<file path="src/rtl/imem_boot_loader_if.sv">
`default_nettype none
// ---------------------------------------------------------------------------
// imem_boot_loader_if : byte-stream and instruction-memory write bundle
// Revision 1.0
// ---------------------------------------------------------------------------
interface imem_boot_loader_if #(
   parameter int ADDR_WIDTH = 8
);
   logic                  rx_valid;
   logic [7:0]            rx_data;
   logic                  rx_ready;
   logic                  imem_we;
   logic [ADDR_WIDTH-1:0] imem_addr;
   logic [31:0]           imem_wdata;

   // master: byte source plus memory sink; slave: the loader itself
   modport master (
      output rx_valid, rx_data,
      input  rx_ready, imem_we, imem_addr, imem_wdata
   );

   modport slave (
      input  rx_valid, rx_data,
      output rx_ready, imem_we, imem_addr, imem_wdata
   );
endinterface
`default_nettype wire

</file>
<file path="src/rtl/imem_boot_loader.sv">
`default_nettype none
// ---------------------------------------------------------------------------
// imem_boot_loader : length-prefixed byte stream -> big-endian instruction words
// Revision 1.0
// ---------------------------------------------------------------------------
module imem_boot_loader #(
   parameter int ADDR_WIDTH = 8
) (
   input  wire               clk,
   input  wire               rst,
   input  wire               start,
   imem_boot_loader_if.slave bus,
   output logic              cpu_hold,
   output logic              busy,
   output logic              done,
   output logic              error
);
   localparam logic [16:0] c_DEPTH = 17'(2 ** ADDR_WIDTH);

   typedef enum logic [2:0] {
      S_IDLE   = 3'd0,
      S_HDR_HI = 3'd1,
      S_HDR_LO = 3'd2,
      S_DATA   = 3'd3,
      S_WRITE  = 3'd4,
      S_DONE   = 3'd5,
      S_ERR    = 3'd6
   } state_t;

   state_t                state_q, state_d;
   logic [7:0]            count_hi_q, count_hi_d;
   logic [16:0]           remaining_q, remaining_d;
   logic [ADDR_WIDTH-1:0] addr_q, addr_d;
   logic [1:0]            idx_q, idx_d;
   logic [31:0]           word_q, word_d;
   logic [16:0]           w_hdr_n;

   // full word count as it will be once the low header byte is taken
   assign w_hdr_n = {1'b0, count_hi_q, bus.rx_data};

   always_ff @(posedge clk or posedge rst) begin
      if (rst) begin
         state_q     <= S_IDLE;
         count_hi_q  <= '0;
         remaining_q <= '0;
         addr_q      <= '0;
         idx_q       <= '0;
         word_q      <= '0;
      end else begin
         state_q     <= state_d;
         count_hi_q  <= count_hi_d;
         remaining_q <= remaining_d;
         addr_q      <= addr_d;
         idx_q       <= idx_d;
         word_q      <= word_d;
      end
   end

   always_comb begin
      state_d     = state_q;
      count_hi_d  = count_hi_q;
      remaining_d = remaining_q;
      addr_d      = addr_q;
      idx_d       = idx_q;
      word_d      = word_q;

      case (state_q)
         S_IDLE, S_DONE, S_ERR: begin
            if (start) state_d = S_HDR_HI;
         end
         S_HDR_HI: begin
            if (bus.rx_valid) begin
               count_hi_d = bus.rx_data;
               state_d    = S_HDR_LO;
            end
         end
         S_HDR_LO: begin
            if (bus.rx_valid) begin
               if (w_hdr_n == '0) begin
                  state_d = S_DONE;
               end else if (w_hdr_n > c_DEPTH) begin
                  state_d = S_ERR;
               end else begin
                  state_d     = S_DATA;
                  addr_d      = '0;
                  idx_d       = '0;
                  remaining_d = w_hdr_n;
               end
            end
         end
         S_DATA: begin
            if (bus.rx_valid) begin
               word_d = {word_q[23:0], bus.rx_data};
               idx_d  = idx_q + 2'd1;
               if (idx_q == 2'd3) state_d = S_WRITE;
            end
         end
         S_WRITE: begin
            addr_d      = addr_q + ADDR_WIDTH'(1);
            remaining_d = remaining_q - 17'd1;
            state_d     = (remaining_q == 17'd1) ? S_DONE : S_DATA;
         end
         default: state_d = S_IDLE;
      endcase
   end

   // every output is a decode of registered state or a register itself
   assign bus.rx_ready   = (state_q == S_HDR_HI) || (state_q == S_HDR_LO) ||
                           (state_q == S_DATA);
   assign bus.imem_we    = (state_q == S_WRITE);
   assign bus.imem_addr  = addr_q;
   assign bus.imem_wdata = word_q;
   assign busy           = bus.rx_ready || (state_q == S_WRITE);
   assign done           = (state_q == S_DONE);
   assign error          = (state_q == S_ERR);
   assign cpu_hold       = (state_q != S_DONE);
endmodule
`default_nettype wire
</file>
<file path="src/flat_wrapper.sv">
// flat-port wrapper written by rule: the top's interface ports become plain ports
module imem_boot_loader_flat 
#(
   parameter int ADDR_WIDTH = 8
)
  (clk, rst, start, cpu_hold, busy, done, error, bus_rx_valid, bus_rx_data, bus_rx_ready, bus_imem_we, bus_imem_addr, bus_imem_wdata);
  imem_boot_loader_if #(.ADDR_WIDTH(ADDR_WIDTH)) bus_i ();
  input  wire clk;
  input  wire rst;
  input  wire start;
  output logic cpu_hold;
  output logic busy;
  output logic done;
  output logic error;
  input wire logic [$bits(bus_i.rx_valid)-1:0] bus_rx_valid;
  input wire logic [$bits(bus_i.rx_data)-1:0] bus_rx_data;
  output wire logic [$bits(bus_i.rx_ready)-1:0] bus_rx_ready;
  output wire logic [$bits(bus_i.imem_we)-1:0] bus_imem_we;
  output wire logic [$bits(bus_i.imem_addr)-1:0] bus_imem_addr;
  output wire logic [$bits(bus_i.imem_wdata)-1:0] bus_imem_wdata;
  assign bus_i.rx_valid = bus_rx_valid;
  assign bus_i.rx_data = bus_rx_data;
  assign bus_rx_ready = bus_i.rx_ready;
  assign bus_imem_we = bus_i.imem_we;
  assign bus_imem_addr = bus_i.imem_addr;
  assign bus_imem_wdata = bus_i.imem_wdata;
  imem_boot_loader #(.ADDR_WIDTH(ADDR_WIDTH)) u_core (.clk(clk), .rst(rst), .start(start), .bus(bus_i), .cpu_hold(cpu_hold), .busy(busy), .done(done), .error(error));
endmodule
</file>
<file path="config.mk">
export PLATFORM = asap7
export DESIGN_NAME = imem_boot_loader_flat
export DESIGN_NICKNAME = d
export VERILOG_FILES = /design/src/rtl/imem_boot_loader_if.sv /design/src/rtl/imem_boot_loader.sv /design/src/flat_wrapper.sv
export SDC_FILE = /design/constraint.sdc
export NUM_CORES = 1
export LEC_CHECK = 0
export BUFFER_PORTS_ARGS = -buffer_cell BUFx3_ASAP7_75t_R
export CAP_MARGIN = 20
export CORE_MARGIN = 1
export CORE_UTILIZATION = 42
export CORNER = BC
export DETAILED_ROUTE_END_ITERATION = 6
export PLACE_DENSITY = 0.76
export SLEW_MARGIN = 10
export SYNTH_ARGS = -nofsm -noshare
export SYNTH_HDL_FRONTEND = slang
export SYNTH_SLANG_ARGS = --single-unit
</file>
<file path="constraint.sdc">
# times in ps, capacitances in fF
create_clock -name clk -period 195 [get_ports clk]
set_input_delay 58.5 -clock clk [delete_from_list [all_inputs] [get_ports clk]]
set_output_delay 58.5 -clock clk [all_outputs]
set_load 5 [all_outputs]
</file>
# Word-level counts from Yosys, hierarchy flattened
# Cells that the tools add are included.
[totals]
input_bits = 12
reg_bits = 70
out_inout_bits = 46
elab_cells = 61
[op_classes]
magnitude_cmp = 1
n_eq_ne = 16
n_reduce_logical = 13
addsub = 3
mux = 22
[ops]
columns = ["cell", "n"]
rows = [
  ["$mux 17", 3],
  ["$pmux 17 s2", 1],
  ["$mux 3", 8],
  ["$mux 8", 3],
  ["$eq 17x1->1 const B", 1],
  ["$logic_not 17->1", 1],
  ["$sub 17x1->17 const B", 1],
  ["$gt 16x9->1 const B", 1],
  ["$pmux 8 s2", 1],
  ["$pmux 3 s5", 1],
  ["$ne 2x2->1 const B", 6],
  ["$reduce_and 5->1", 2],
  ["$eq 3x3->1 const B", 3],
  ["$add 8x1->8 const B", 1],
  ["$mux 2", 4],
  ["$eq 3x2->1 const B", 2],
  ["$pmux 2 s2", 1],
  ["$reduce_and 2->1", 2],
  ["$reduce_and 4->1", 1],
  ["$reduce_bool 2->1", 2],
  ["$eq 3x1->1 const B", 1],
  ["$logic_not 3->1", 1],
  ["$logic_or 1x1->1", 3],
  ["$ne 3x3->1 const B", 1],
  ["other kinds (4)", 4],
]

# Longest topological paths before layout
[depth]
ltp_word = 5
ltp_mapped = 8
ltp_nobuf = 6

# Worst setup path after synthesis
# Ideal clock, no wire load.
[synth_timing]
path_type = "reg-to-output"
from = "register u_core.state_q[2]"
to = "output port busy"
n_path_buf = 3
t_required_ps = 136.5
stages_incl_launch_ff = 7
arrival_time_ps = 160.9
slack_ps = -24.4
cell_sequence = "DFFASRHQNx1 BUFx2 INVx3 NAND2x1 BUFx3 BUFx3 NAND2x1"
[synth_via]
elab_chain_len = 4
word_cells_on_any_way = 7
cone_classes = "eq/ne: 4; reduce/logical: 3"
[synth_lines]
columns = ["item", "line_no", "source"]
rows = [
  ["start: declaration", "imem_boot_loader.sv:30", "state_t state_q, state_d;"],
  ["start signal: assignment", "imem_boot_loader.sv:50", "state_q <= state_d;"],
  ["$eq 3x1->1 or $eq 3x2->1 (tied branches)", "imem_boot_loader.sv:108", "assign bus.rx_ready = (state_q == S_HDR_HI) || (state_q == S_HDR_LO) ||"],
  ["$logic_or 1x1->1 (2 in a row)", "imem_boot_loader.sv:108", ""],
  ["$logic_or 1x1->1 (*)", "imem_boot_loader.sv:113", "assign busy = bus.rx_ready || (state_q == S_WRITE);"],
  ["end: declaration", "flat_wrapper.sv:12", "output logic busy;"],
]
# Mark *: on every way between the ends. The rest lies on a longest branch, timed or not.

# Worst setup path after layout
[layout_timing]
from = "register u_core.state_q[1]"
to = "output port error"
[layout_via]
elab_chain_len = 1
[layout_lines]
columns = ["item", "line_no", "source"]
rows = [
  ["$eq 3x3->1", "imem_boot_loader.sv:115", "assign error = (state_q == S_ERR);"],
  ["end: declaration", "flat_wrapper.sv:14", "output logic error;"],
]
# Every way passes these cells.

==> flow_summary.ini <==
[routing]
top_layer = M5
dr_wl_m4_um = 121
m2_length_um = 429
drtPass1Iterations = 4
wl_per_cell_um = 1.842
post-route-drc-count = 0
initialDrtViolationCount = 82
wirelength_um = 1251
ant_nets = 0
wl_m3_um = 666
vias = 4409
vias_per_cell = 6.493

[die]
rows = 42
coreArea_um2 = 129.2
fp.dieW_um = 13.43
die-area_um2 = 180.4
die_y_um = 13.43
start_util = 0.4247
ios = 58

[grt]
grt_pass1_vias = 4002
grt_max_degree = 36
grt_pass1_wl_um = 1972
track_usage = 0.08607
grt_overflow = 0

[synthesis]
synthArstFlopShare = 1.000
synth-seq-cells = 70
synth_area_per_cell_um2 = 0.1396
yosys-top-cells-area = DFFASRHQNx1 (48%), AO21x1 (8.9%), OA21x2 (8.6%), INVx1 (5.0%), AND3x1 (3.8%)
ys_warn_count = 1
seq_area_frac_synth = 0.4835
synth_top_area_share = 0.4835
synth_cell_types = 34
synth_ff_type = DFFASRHQNx1
syn-instance-count = 393
synth_top_area_cell = DFFASRHQNx1
syn_area_um2 = 54.88
synth_common_cells = DFFASRHQNx1 (70), INVx1 (63), AO21x1 (56), OA21x2 (46)
synthMostInstantiatedCell = DFFASRHQNx1

[clocking]
hold_buffers = 0
cts_buffer_depth = 2
clock-root-buffer = BUFx4
clkTransAtPathRegs_ps = 18
clk_latency_ps = 47
clock_sinks = 70
cts_buffers = 9
cts_tree = done
htree_levels = 3

[setup_path]
r2r_cells = 9
crit_family = buffers and inverters
worstPathArrival_ps = 170
path_max_fanout = 3
r2r_slack_ps = -27
timing.rr.start = u_core.state_q[1]
critPathRequiredTime_ps = 137
r2r-end = u_core.remaining_q[2]
start_kind = register
cp_slowest_stage_delay_ps = 50
cpMostUsedCell = BUFx3
path_buf_inv = 4
cp_cell_sequence = BUFx3, BUFx6f, INVx3, AND3x1, BUFx3
endpoint_kind = output port
cpMaxStageDelayCell = DFFASRHQNx1
path_class = register to output port

[job]
max-cap-violations = 0

[finish]
diodes = 0
fillers = 654
layout-area-overhead-vs-synth_pct = 36.88
drive_gt1_frac = 0.4134
fin_nets = 602
multi_input_area_um2 = 24.65
regArea_um2 = 26.54
finalNonFillerCells = 679

[power_and_ir_drop]
vdd_drop_max_v = 0.01070
p_per_area_nw_per_um2 = 48840
leakagePower_nw = 41.86
p_total_w = 0.003668

[timing]
hold_viol = 0
slew_headroom = 0.7912
setup_slack_ps = -33.09
holdWs_ps = 14.93
fin_worst_skew_ps = 3.000
fmax_mhz = 4384
setup_viol = 44
rsz0062_at_grt = yes
period_needed_ps = 228.1
slew_violations = 0
post-route-period-util = 1.170
worstMarginPinSlew_ps = 66.81

[placement]
gp_congestion = 0.5426
io_buffers = 57
place_worst_setup_slack_ps = -31.69
place_hpwl_um = 877.2
dp.cells = 629

[status]
violations = negative setup slack
status = finished, violations left

[hold_path]
min_path_type = input pin to async pin
==> per-layer routing <==
layer / GRT usage / vias up
M1: - / 1661
M6: 0 / 0
M7: 0 / -
M5: 0.02784 / 0
M3: 0.1799 / 290
M2: 0.1878 / 2418
M4: 0.02441 / 40
==> worst reg2reg max path, stage delays in order (launching register included) <==
cell,delay [ps]
DFFASRHQNx1,50
BUFx3,19
BUFx6f,13
BUFx3,13
BUFx6f,12
OR3x2,28
AO211x2,29
BUFx3,19
AO21x1,14
AO221x1,20
==> worst max-delay path by stage <==
stage,from,slack [ps],to,cells past startpoint
4_1_cts,u_core.state_q[0],-34,cpu_hold,4
3_3_place_gp,bus_rx_data[3],-30,u_core.bus.imem_addr[7],7
2_1_floorplan,bus_rx_data[3],-9,u_core.remaining_q[7],6
3_5_place_dp,bus_rx_data[3],-32,u_core.bus.imem_addr[7],7
6_report,u_core.state_q[1],-33,error,5
5_1_grt,u_core.state_q[1],-42,error,5
==> kinds of logic after synthesis <==
logic type	after synthesis	share of synthesized area
AOI/OAI and AO/OA	137	0.2641
xor gates and xnor gates	2	0.005845
and+or+nand+nor	94	0.1586
DFF	70	0.4835
other	1	0.0007970
buffers and inverters	89	0.08714
==> cell type report <==
class,count,area share
Sequential cell,70,0.3533
Multi-Input combinational cell,234,0.3282
Timing Repair Buffer,141,0.1807
Tie cell,70,0.04076
Inverter,64,0.03901
Tap cell,84,0.03261
Clock buffer,13,0.02174
Clock inverter,3,0.003688
==> layout by cell type, fill, tap and decap left out, types with 4 or more instances in the layout <==
master	count
NAND2x2	13
TIEHIx1	70
BUFx3	117
OA21x2	46
AND4x1	9
DFFASRHQNx1	70
NAND2x1	12
AO221x1	5
BUFx6f	20
AND2x2	8
INVx1	58
OAI22x1	4
AO32x1	7
BUFx4	9
OR4x1	4
AND3x1	23
AO21x1	56
OR3x1	8
OAI21x1	7
NOR2x1	8
==> stage by stage <==
step / area, um^2 / util / TNS [ps]
3_3_place_gp: 68.21 / 0.5279 / -576.8
2_1_floorplan: 58.16 / - / -83.13
6_report: 75.12 / 0.5814 / -659.9
5_1_grt: 75.12 / 0.5814 / -917.1
3_5_place_dp: 68.21 / 0.5279 / -613.9
4_1_cts: 72.42 / 0.5605 / -374.9
==> power breakdown <==
part	leakage, nW	internal (W)	switching [W]
sequential	8.23	0.000871	0.000145
combinational	32.1	0.00111	0.00112
clock	1.55	0.000218	0.000204
==> flip-flops by register name, summed over array words and instances (netlist names) <==
register / flops
u_core.remaining_q: 17
u_core.bus.imem_addr: 8
u_core.count_hi_q: 8
u_core.state_q: 3
u_core.bus.imem_wdata: 32
u_core.idx_q: 2
==> timing repair <==
action                                  in CTS  in global routing
pin swaps                                    9                 16
setup buffers                               19                 11
cloned                                       1                  4
endpoints found under the setup margin      22                 78
resized for setup                           13                 42
Power figures use the tool's default switching activity.
